### src/rtl/muxn1_pkg.sv
// Shared constants and helpers for the N:1 registered round-robin mux.
package muxn1_pkg;

   localparam logic MODE_FIXED = 1'b0;
   localparam logic MODE_RR    = 1'b1;

   // Index width for n channels, never narrower than one bit.
   function automatic int sel_w_f(input int n);
      return (n <= 2) ? 1 : $clog2(n);
   endfunction

endpackage

### src/rtl/rr_arbiter_n.sv
// Round-robin arbiter: scans requests starting at the pointer and wraps.
// The pointer moves to one past the granted channel when adv is high.
module rr_arbiter_n
   import muxn1_pkg::*;
#(
   parameter int NUM_CH = 4,
   parameter int SEL_W  = sel_w_f(NUM_CH)
) (
   input  logic              clk,
   input  logic              reset_L,
   input  logic [NUM_CH-1:0] req,
   input  logic              adv,
   output logic [NUM_CH-1:0] gnt,
   output logic [SEL_W-1:0]  idx
);

   logic [SEL_W-1:0] ptr;

   // First requester at or after ptr, wrapping past the top channel.
   always_comb begin
      int   c;
      logic found;
      gnt   = '0;
      idx   = '0;
      found = 1'b0;
      c     = 0;
      for (int k = 0; k < NUM_CH; k++) begin
         c = int'(ptr) + k;
         if (c >= NUM_CH) c = c - NUM_CH;
         if (!found && req[SEL_W'(c)]) begin
            found            = 1'b1;
            gnt[SEL_W'(c)]   = 1'b1;
            idx              = SEL_W'(c);
         end
      end
   end

   // Pointer moves past the winner only when a transfer actually happens.
   always_ff @(posedge clk or negedge reset_L) begin
      if (!reset_L)
         ptr <= '0;
      else if (adv)
         ptr <= (idx == SEL_W'(NUM_CH-1)) ? '0 : idx + 1'b1;
   end

endmodule

### src/rtl/muxn1_rr_reg.sv
// N:1 registered mux with fixed-select or round-robin arbitration.
// One output stage, full throughput: a draining word and a new word can
// swap in the same cycle. Optional MUXN1_PARITY_EN adds parity_out.
module muxn1_rr_reg
   import muxn1_pkg::*;
#(
   parameter int NUM_CH = 4,
   parameter int DATA_W = 8,
   parameter int SEL_W  = sel_w_f(NUM_CH)
) (
   input  logic                     clk,
   input  logic                     reset_L,
   input  logic                     mode,
   input  logic [SEL_W-1:0]         selector,
   input  logic [NUM_CH*DATA_W-1:0] data_in,
   input  logic [NUM_CH-1:0]        valid_in,
   output logic [NUM_CH-1:0]        ready_out,
   output logic [DATA_W-1:0]        data_out,
   output logic                     valid_out,
   output logic [SEL_W-1:0]         ch_out,
   input  logic                     ready_in
`ifdef MUXN1_PARITY_EN
   ,
   output logic                     parity_out
`endif
);

   logic [NUM_CH-1:0][DATA_W-1:0] ch_data;
   logic [NUM_CH-1:0]             fix_gnt, rr_gnt, gnt;
   logic [SEL_W-1:0]              rr_idx, gnt_idx;
   logic                          load_en, xfer;

   assign ch_data = data_in;
   assign load_en = !valid_out || ready_in;

   // Fixed mode: only the selected channel may win; out-of-range selects match nothing.
   always_comb begin
      fix_gnt = '0;
      for (int i = 0; i < NUM_CH; i++)
         fix_gnt[i] = (selector == SEL_W'(i)) && valid_in[i];
   end

   assign gnt     = (mode == MODE_RR) ? rr_gnt : fix_gnt;
   assign gnt_idx = (mode == MODE_RR) ? rr_idx : selector;

   // Accept only when the output stage can take a word and reset is released.
   assign ready_out = (reset_L && load_en) ? gnt : '0;
   assign xfer      = |ready_out;

   rr_arbiter_n #(
      .NUM_CH (NUM_CH),
      .SEL_W  (SEL_W)
   ) u_arb (
      .clk     (clk),
      .reset_L (reset_L),
      .req     (valid_in),
      .adv     (xfer && (mode == MODE_RR)),
      .gnt     (rr_gnt),
      .idx     (rr_idx)
   );

   // Output stage: load on transfer, drain to empty when free, hold on stall.
   always_ff @(posedge clk or negedge reset_L) begin
      if (!reset_L) begin
         data_out   <= '0;
         ch_out     <= '0;
         valid_out  <= 1'b0;
`ifdef MUXN1_PARITY_EN
         parity_out <= 1'b0;
`endif
      end else if (xfer) begin
         data_out   <= ch_data[gnt_idx];
         ch_out     <= gnt_idx;
         valid_out  <= 1'b1;
`ifdef MUXN1_PARITY_EN
         parity_out <= ^ch_data[gnt_idx];
`endif
      end else if (load_en) begin
         valid_out  <= 1'b0;
      end
   end

endmodule

### config.mk
export PLATFORM = asap7
export DESIGN_NAME = muxn1_rr_reg
export DESIGN_NICKNAME = d
export VERILOG_FILES = /design/src/rtl/muxn1_pkg.sv /design/src/rtl/rr_arbiter_n.sv /design/src/rtl/muxn1_rr_reg.sv
export SDC_FILE = /design/constraint.sdc
export NUM_CORES = 1
export LEC_CHECK = 0
export BUFFER_PORTS_ARGS = -buffer_cell BUFx4_ASAP7_75t_R
export CORE_MARGIN = 1.5
export CORE_UTILIZATION = 50
export CORNER = TC
export DETAILED_ROUTE_END_ITERATION = 7
export GPL_TIMING_DRIVEN = 0
export PLACE_DENSITY_LB_ADDON = 0.12
export SYNTH_ARGS = -nofsm -noshare
export SYNTH_HDL_FRONTEND = slang
export SYNTH_SLANG_ARGS = --single-unit
### constraint.sdc
# times in ps, capacitances in fF
create_clock -name clk -period 370 [get_ports clk]
set_input_delay 55.5 -clock clk [delete_from_list [all_inputs] [get_ports clk]]
set_output_delay 55.5 -clock clk [all_outputs]
set_load 3 [all_outputs]
# ---- Word level (Yosys, flattened, before mapping)
# Index checks and enable logic that the tools add are counted.
dict set report word_totals {
  mem_bits_ro 0
  mem_count 0
  output_inout_bits 15
  ram_bits 0
  latchBits 0
  inputBits 42
  word_cells 96
  regBits 13
}
dict set report classes {
  bitwise_logic 3
  shifts 0
  addsub 8
  n_mux 43
  n_lt_le_gt_ge 13
  n_reduce_logical 21
  multipliers 0
  n_div 0
  n_eq_ne 4
}
# operator n
set ops {}
lappend ops {{2-to-1 mux 4 bit} 6}
lappend ops {{2-to-1 mux 2 bit} 10}
lappend ops {{2-to-1 mux 1 bit} 17}
lappend ops {{binary-select mux 8 bit (select 2 bit)} 1}
lappend ops {{< comparator 2 x 4 -> 1 bit (second input constant)} 4}
lappend ops {{logical AND 1 bit} 13}
lappend ops {{OR 4 bit} 3}
lappend ops {{greater-or-equal comparator 3 bit (second input constant)} 3}
lappend ops {{binary-select mux 1 bit (select 2 bit)} 4}
lappend ops {{demux 1 bit (select 2 bit)} 4}
lappend ops {{greater-or-equal comparator 2 x 1 -> 1 bit (second input constant)} 4}
lappend ops {{2-to-1 mux 8 bit} 1}
lappend ops {{subtractor 2 x 1 -> 2 bit (second input constant)} 4}
lappend ops {{adder 2 x 2 -> 3 bit (second input constant)} 2}
lappend ops {{== test 2 bit (second input constant)} 3}
lappend ops {{zero test 1 bit} 4}
lappend ops {{OR reduction 4 bit} 1}
lappend ops {{adder 2 x 1 -> 3 bit (second input constant)} 1}
lappend ops {{greater-or-equal comparator 2 x 3 -> 1 bit (second input constant)} 1}
lappend ops {{< comparator 2 x 3 -> 1 bit (second input constant)} 1}
lappend ops {{adder 2 x 1 -> 2 bit (second input constant)} 1}
lappend ops {{== test 2 x 1 -> 1 bit (second input constant)} 1}
lappend ops {{zero test 2 bit} 1}
lappend ops {{nonzero test 2 bit} 1}
lappend ops {{logical OR 1 bit} 1}

# ---- Longest topological paths before layout
dict set report depth {
  word_depth 19
  depth_mapped 8
  depth_no_buf 6
}

# ---- Hierarchy
# A second synthesis with hierarchy kept.
dict set report unflattened {
  hier_cells 150
  area_unflattened_um2 20.864
}
# mod area_each_um2 cells_each instances seq_area_each_um2
set modules_own_cells {}
lappend modules_own_cells {muxn1_rr_reg 17.336 118 1 4.170}
lappend modules_own_cells {rr_arbiter_n 3.528 32 1 0.758}

# ---- Worst setup path after synthesis
# OpenSTA, ideal clock, no wires.
dict set report synth_path {
  kind {reg-to-output}
  startpoint {reg u_arb.ptr[0]}
  endpoint {out ready_out[0]}
  t_arrival_ps 243.6
  slack_ps 70.9
  path_buffers 2
  path_stages_with_launch 8
  required_time_ps 314.5
  cell_sequence {DFFASRHQNx1 > BUFx6f > AND2x4 > OR4x1 > OA211x2 > AO21x2 > BUFx6f > INVx1}
}
dict set report synth_between {
  elab_chain_len 17
}
# element line
set synth_rtl {}
lappend synth_rtl {{start, declared} rr_arbiter_n.sv:17} ;# logic [SEL_W-1:0] ptr;
lappend synth_rtl {{start signal, assigned} rr_arbiter_n.sv:43} ;# ptr <= (idx == SEL_W'(NUM_CH-1)) ? '0 : idx + 1'b1;
lappend synth_rtl {{branches (longest 14 deep; another with < comparator 2 x 4 -> 1 bit)} -}
lappend synth_rtl {{2-to-1 mux 4 bit *} rr_arbiter_n.sv:30} ;# if (!found && req[SEL_W'(c)]) begin
lappend synth_rtl {{2-to-1 mux 4 bit *} muxn1_rr_reg.sv:43} ;# assign gnt = (mode == MODE_RR) ? rr_gnt : fix_gnt;
lappend synth_rtl {{2-to-1 mux 4 bit *} muxn1_rr_reg.sv:47} ;# assign ready_out = (reset_L && load_en) ? gnt : '0;
lappend synth_rtl {{end, declared} muxn1_rr_reg.sv:17} ;# output logic [NUM_CH-1:0] ready_out,
# Mark *: on every way between the ends. The select of a mux whose other input is x is not followed.

# ---- Final worst setup path
# Ends and elaborated chain as after synthesis.

==> metrics.log <==
INFO  metric outcome = complete, no violations
INFO  metric placed_instance_count = 246
INFO  metric final.setup_skew = 3.36 ps
INFO  metric crit_reg_reg_endpoint = data_out[4]
INFO  metric finalHoldViolations = 0
INFO  metric postCtsHoldBufs = 0
INFO  metric p_switching = 0.110 mW
INFO  metric power.static_leakage = 20.2 nW
INFO  metric power.density = 11100 mW/mm²
INFO  metric drt-pass1-iter-count = 3
INFO  metric power.internal = 0.182 mW
INFO  metric dpl-instance-area = 25.6 µm²
INFO  metric number_of_diodes_added_for_antenna_fixing = 0
INFO  metric area_share_of_and_or_nand_nor_cells_after_synthesis = 22.4%
INFO  metric route.detailed.wl_per_inst = 1.75 µm
INFO  metric critPathMaxStageDelay = 63 ps
INFO  metric slowest_stage = DFFASRHQNx1
INFO  metric die-area = 82.0 µm²
INFO  metric dieWidth = 9.06 µm
INFO  metric yosysWarnings = 1
INFO  metric timing.reg2reg.worst_path_depth = 9
INFO  metric track_usage = 6.79%
INFO  metric start_util = 54.0%
INFO  metric synth_fa_ha_area_share = 0%
INFO  metric drc = 0
INFO  metric place.port_buffers = 54
INFO  metric critical_path.endpoint_type = output pin
INFO  metric crit_arrival = 305 ps
INFO  metric vdd_drop_max = 3.01 mV
INFO  metric synth.top_cells.by_area = DFFASRHQNx1 27%, AO221x1 14%, AO31x2 10%, AND2x2 8.1%, INVx1 4.3%
INFO  metric min_path_type = primary input to asynchronous set/reset pin
INFO  metric clk_pin_slew = 23 ps
INFO  metric postSynth.asyncResetShare = 100%
INFO  metric power.sequential.fraction = 26.0%
INFO  metric clk_root_buffer_cell = BUFx2
INFO  metric synthTopCellsByCount = 18 x INVx1, 17 x AND2x2, 17 x AO221x1
INFO  metric path_max_fanout = 12
INFO  metric synth_comb_area_leader = compound AO/OA/AOI/OAI gates
INFO  metric layout_min_cycle_time = 360 ps
INFO  metric clock_sink_count = 13
INFO  metric worst_setup_path_start_kind = flip-flop
INFO  metric nNetsFinal = 255
INFO  metric power.clock.fraction = 8.0%
INFO  metric syn-instance-count = 138
INFO  metric worstPathRequired = 315 ps
INFO  metric grt_max_degree = 15
INFO  metric final-instance-count-excl-fill = 254
INFO  metric synth-compound-area-share = 38.6%
INFO  metric dpl.hpwl = 392 µm
INFO  metric flow.area_growth_from_synthesis = 42.8%
INFO  metric num_io_pins = 57
INFO  metric count_leader_synth = INVx1
INFO  metric slew-limit-headroom = 78.4%
INFO  metric n_fill_cell = 182
INFO  metric core_area = 34.0 µm²
INFO  metric synth_area = 18.3 µm²
INFO  metric proportion_of_layout_cells_with_a_drive_suffix_above_1 = 53.8%
INFO  metric worstReg2RegStart = u_arb.ptr[0]
INFO  metric switching_share = 37.7%
INFO  metric antenna_left = 0
INFO  metric detail_route.iter0.violations = 62
INFO  metric via_count = 1605
INFO  metric tns = 0 ps
INFO  metric vertical_die_dimension = 9.06 µm
INFO  metric synthFlopType = DFFASRHQNx1
INFO  metric synth_top_area_cell = DFFASRHQNx1
INFO  metric vias_per_cell = 6.32
INFO  metric post_synthesis_xor_xnor_area_fraction = 0%
INFO  metric worstPathCellList = BUFx6f, AND2x4, OR4x1, OA211x2, AO21x2, INVx1, BUFx4
INFO  metric rsz0062_at_grt = false
INFO  metric post-synth-top-area-fraction = 26.9%
INFO  metric timing_worst_slew_pin_value = 69.1 ps
INFO  metric cap_violations = 0
INFO  metric mean_instance_size_in_the_synthesized_netlist = 0.133 µm²
INFO  metric path_class = flip-flop to output pin
INFO  metric maxSlewViolCount = 0
INFO  metric achievable-frequency = 2770 MHz
INFO  metric setup_violations_final = 0
INFO  metric rows = 21
INFO  metric clk_path_buf_depth = 2
INFO  metric via_count_of_the_first_global_routing_pass = 1531
INFO  metric synth.yosys.seq_area_share = 26.9%
INFO  metric pwr-share-comb = 66.0%
INFO  metric yosys.cell_types.count = 27
INFO  metric routed_wl_m3 = 189 µm
INFO  metric htree_num_levels = 1
INFO  metric fin_area = 26.2 µm²
INFO  metric finalWeightedCongestion = 0.515
INFO  metric wl_m4 = 53 µm
INFO  metric post_synthesis_register_bit_count = 13
INFO  metric later_pin_clock_latency_in_the_skew_report = 41 ps
INFO  metric r2r_slack = 41 ps
INFO  metric tritoncts.num_buffers = 3
INFO  metric fin_crit_sh = 97.4%
INFO  metric routedLengthm2 = 162 µm
INFO  metric global_route_wire_length_before_repair = 700 µm
INFO  metric postRouteWirelength = 444 µm
INFO  metric total_power = 0.292 mW
INFO  metric tritoncts = done
INFO  metric overflow = 0
[power groups by stage]
stage	Combinational [mW]	Sequential, mW	Clock (mW)
after floorplan	0.129	0.0768	0
after global placement	0.180	0.0777	0
after detailed placement	0.183	0.0780	0
after CTS	0.191	0.0772	0.0239
after global routing	0.201	0.0767	0.0252
final	0.193	0.0760	0.0234
[layout make-up]
cell class	instances	area, µm²	area share, %
flip-flops and latches	13	4.93	18.8
multi-input cells	94	11.2	42.7
tie cells	13	0.569	2.17
repair buffers	59	5.95	22.7
well taps	42	1.22	4.67
plain buffers	9	1.14	4.34
inverters	20	0.919	3.51
clock buffers	4	0.292	1.11
[layer usage]
layer / global-route usage, % / part of all wire, % / vias up
M6: 0 / 0 / 0
M2: 14.1 / 36 / 825
M7: 0 / 0 / -
M5: 4.15 / 8.8 / 0
M4: 3.44 / 12 / 29
M3: 12.0 / 43 / 116
M1: - / - / 635
[metrics by stage]
stage / utilization (%) / hold WS, ps / worst slack [ps]
finish: 77.1 / 12.3 / 9.60
global placement: 75.3 / 56.7 / 36.0
global route: 77.1 / 10.5 / 3.34
CTS: 77.0 / 11.9 / 1.27
detailed placement: 75.3 / 57.2 / 33.8
floorplan: - / 34.3 / 70.9
[state kept, by name, summed over array words and instances (netlist names)]
register / count
ch_out: 2
u_arb.ptr: 2
valid_out: 1
data_out: 8
[worst max-delay path by stage]
stage	start	end	cells after the start
6_report	u_arb.ptr[0]	ready_out[0]	7
5_1_grt	u_arb.ptr[0]	ready_out[0]	7
4_1_cts	u_arb.ptr[1]	ready_out[0]	7
3_5_place_dp	valid_in[3]	ready_out[0]	8
3_3_place_gp	valid_in[3]	ready_out[0]	8
2_1_floorplan	u_arb.ptr[0]	ready_out[0]	7
[repair_timing]
item / 4_1_cts / 5_1_grt
endpoints found under the setup margin: 1 / 1
resized for setup: 1 / 0
setup buffers: 3 / 2
pin swaps: 0 / 1
[cell usage in the layout, fill, tap and decap left out, types with 2 or more instances in the layout]
cell         instances
BUFx4               54
INVx1               17
AO221x1             17
AND2x2              17
DFFASRHQNx1         13
TIEHIx1             13
BUFx2                8
AND3x1               8
AO31x2               8
AO21x1               7
NAND2x1              6
OAI21x1              5
BUFx3                5
BUFx6f               4
OA211x2              4
OR4x1                3
INVx2                3
OR2x2                3
AOI21x1              3
OA21x2               3
OR3x1                2
AO21x2               2
[kinds of logic (layout without fill, tap and decap cells)]
| kind of cell | Yosys count | in the layout |
|---|---|---|
| flip-flops | 13 | 13 |
| AND/OR/NAND/NOR | 44 | 44 |
| other | 1 | 13 |
| AO/OA/AOI/OAI | 50 | 50 |
| buffers and inverters | 30 | 92 |
[worst max-delay path: cells and delay by family, from the launching register on]
family / cells / cell delay [ps]
AO/OA/AOI/OAI: 2 / 78
AND/OR/NAND/NOR: 2 / 55
flip-flops: 1 / 63
buffers and inverters: 3 / 65
(Power assumes the default switching activity.)
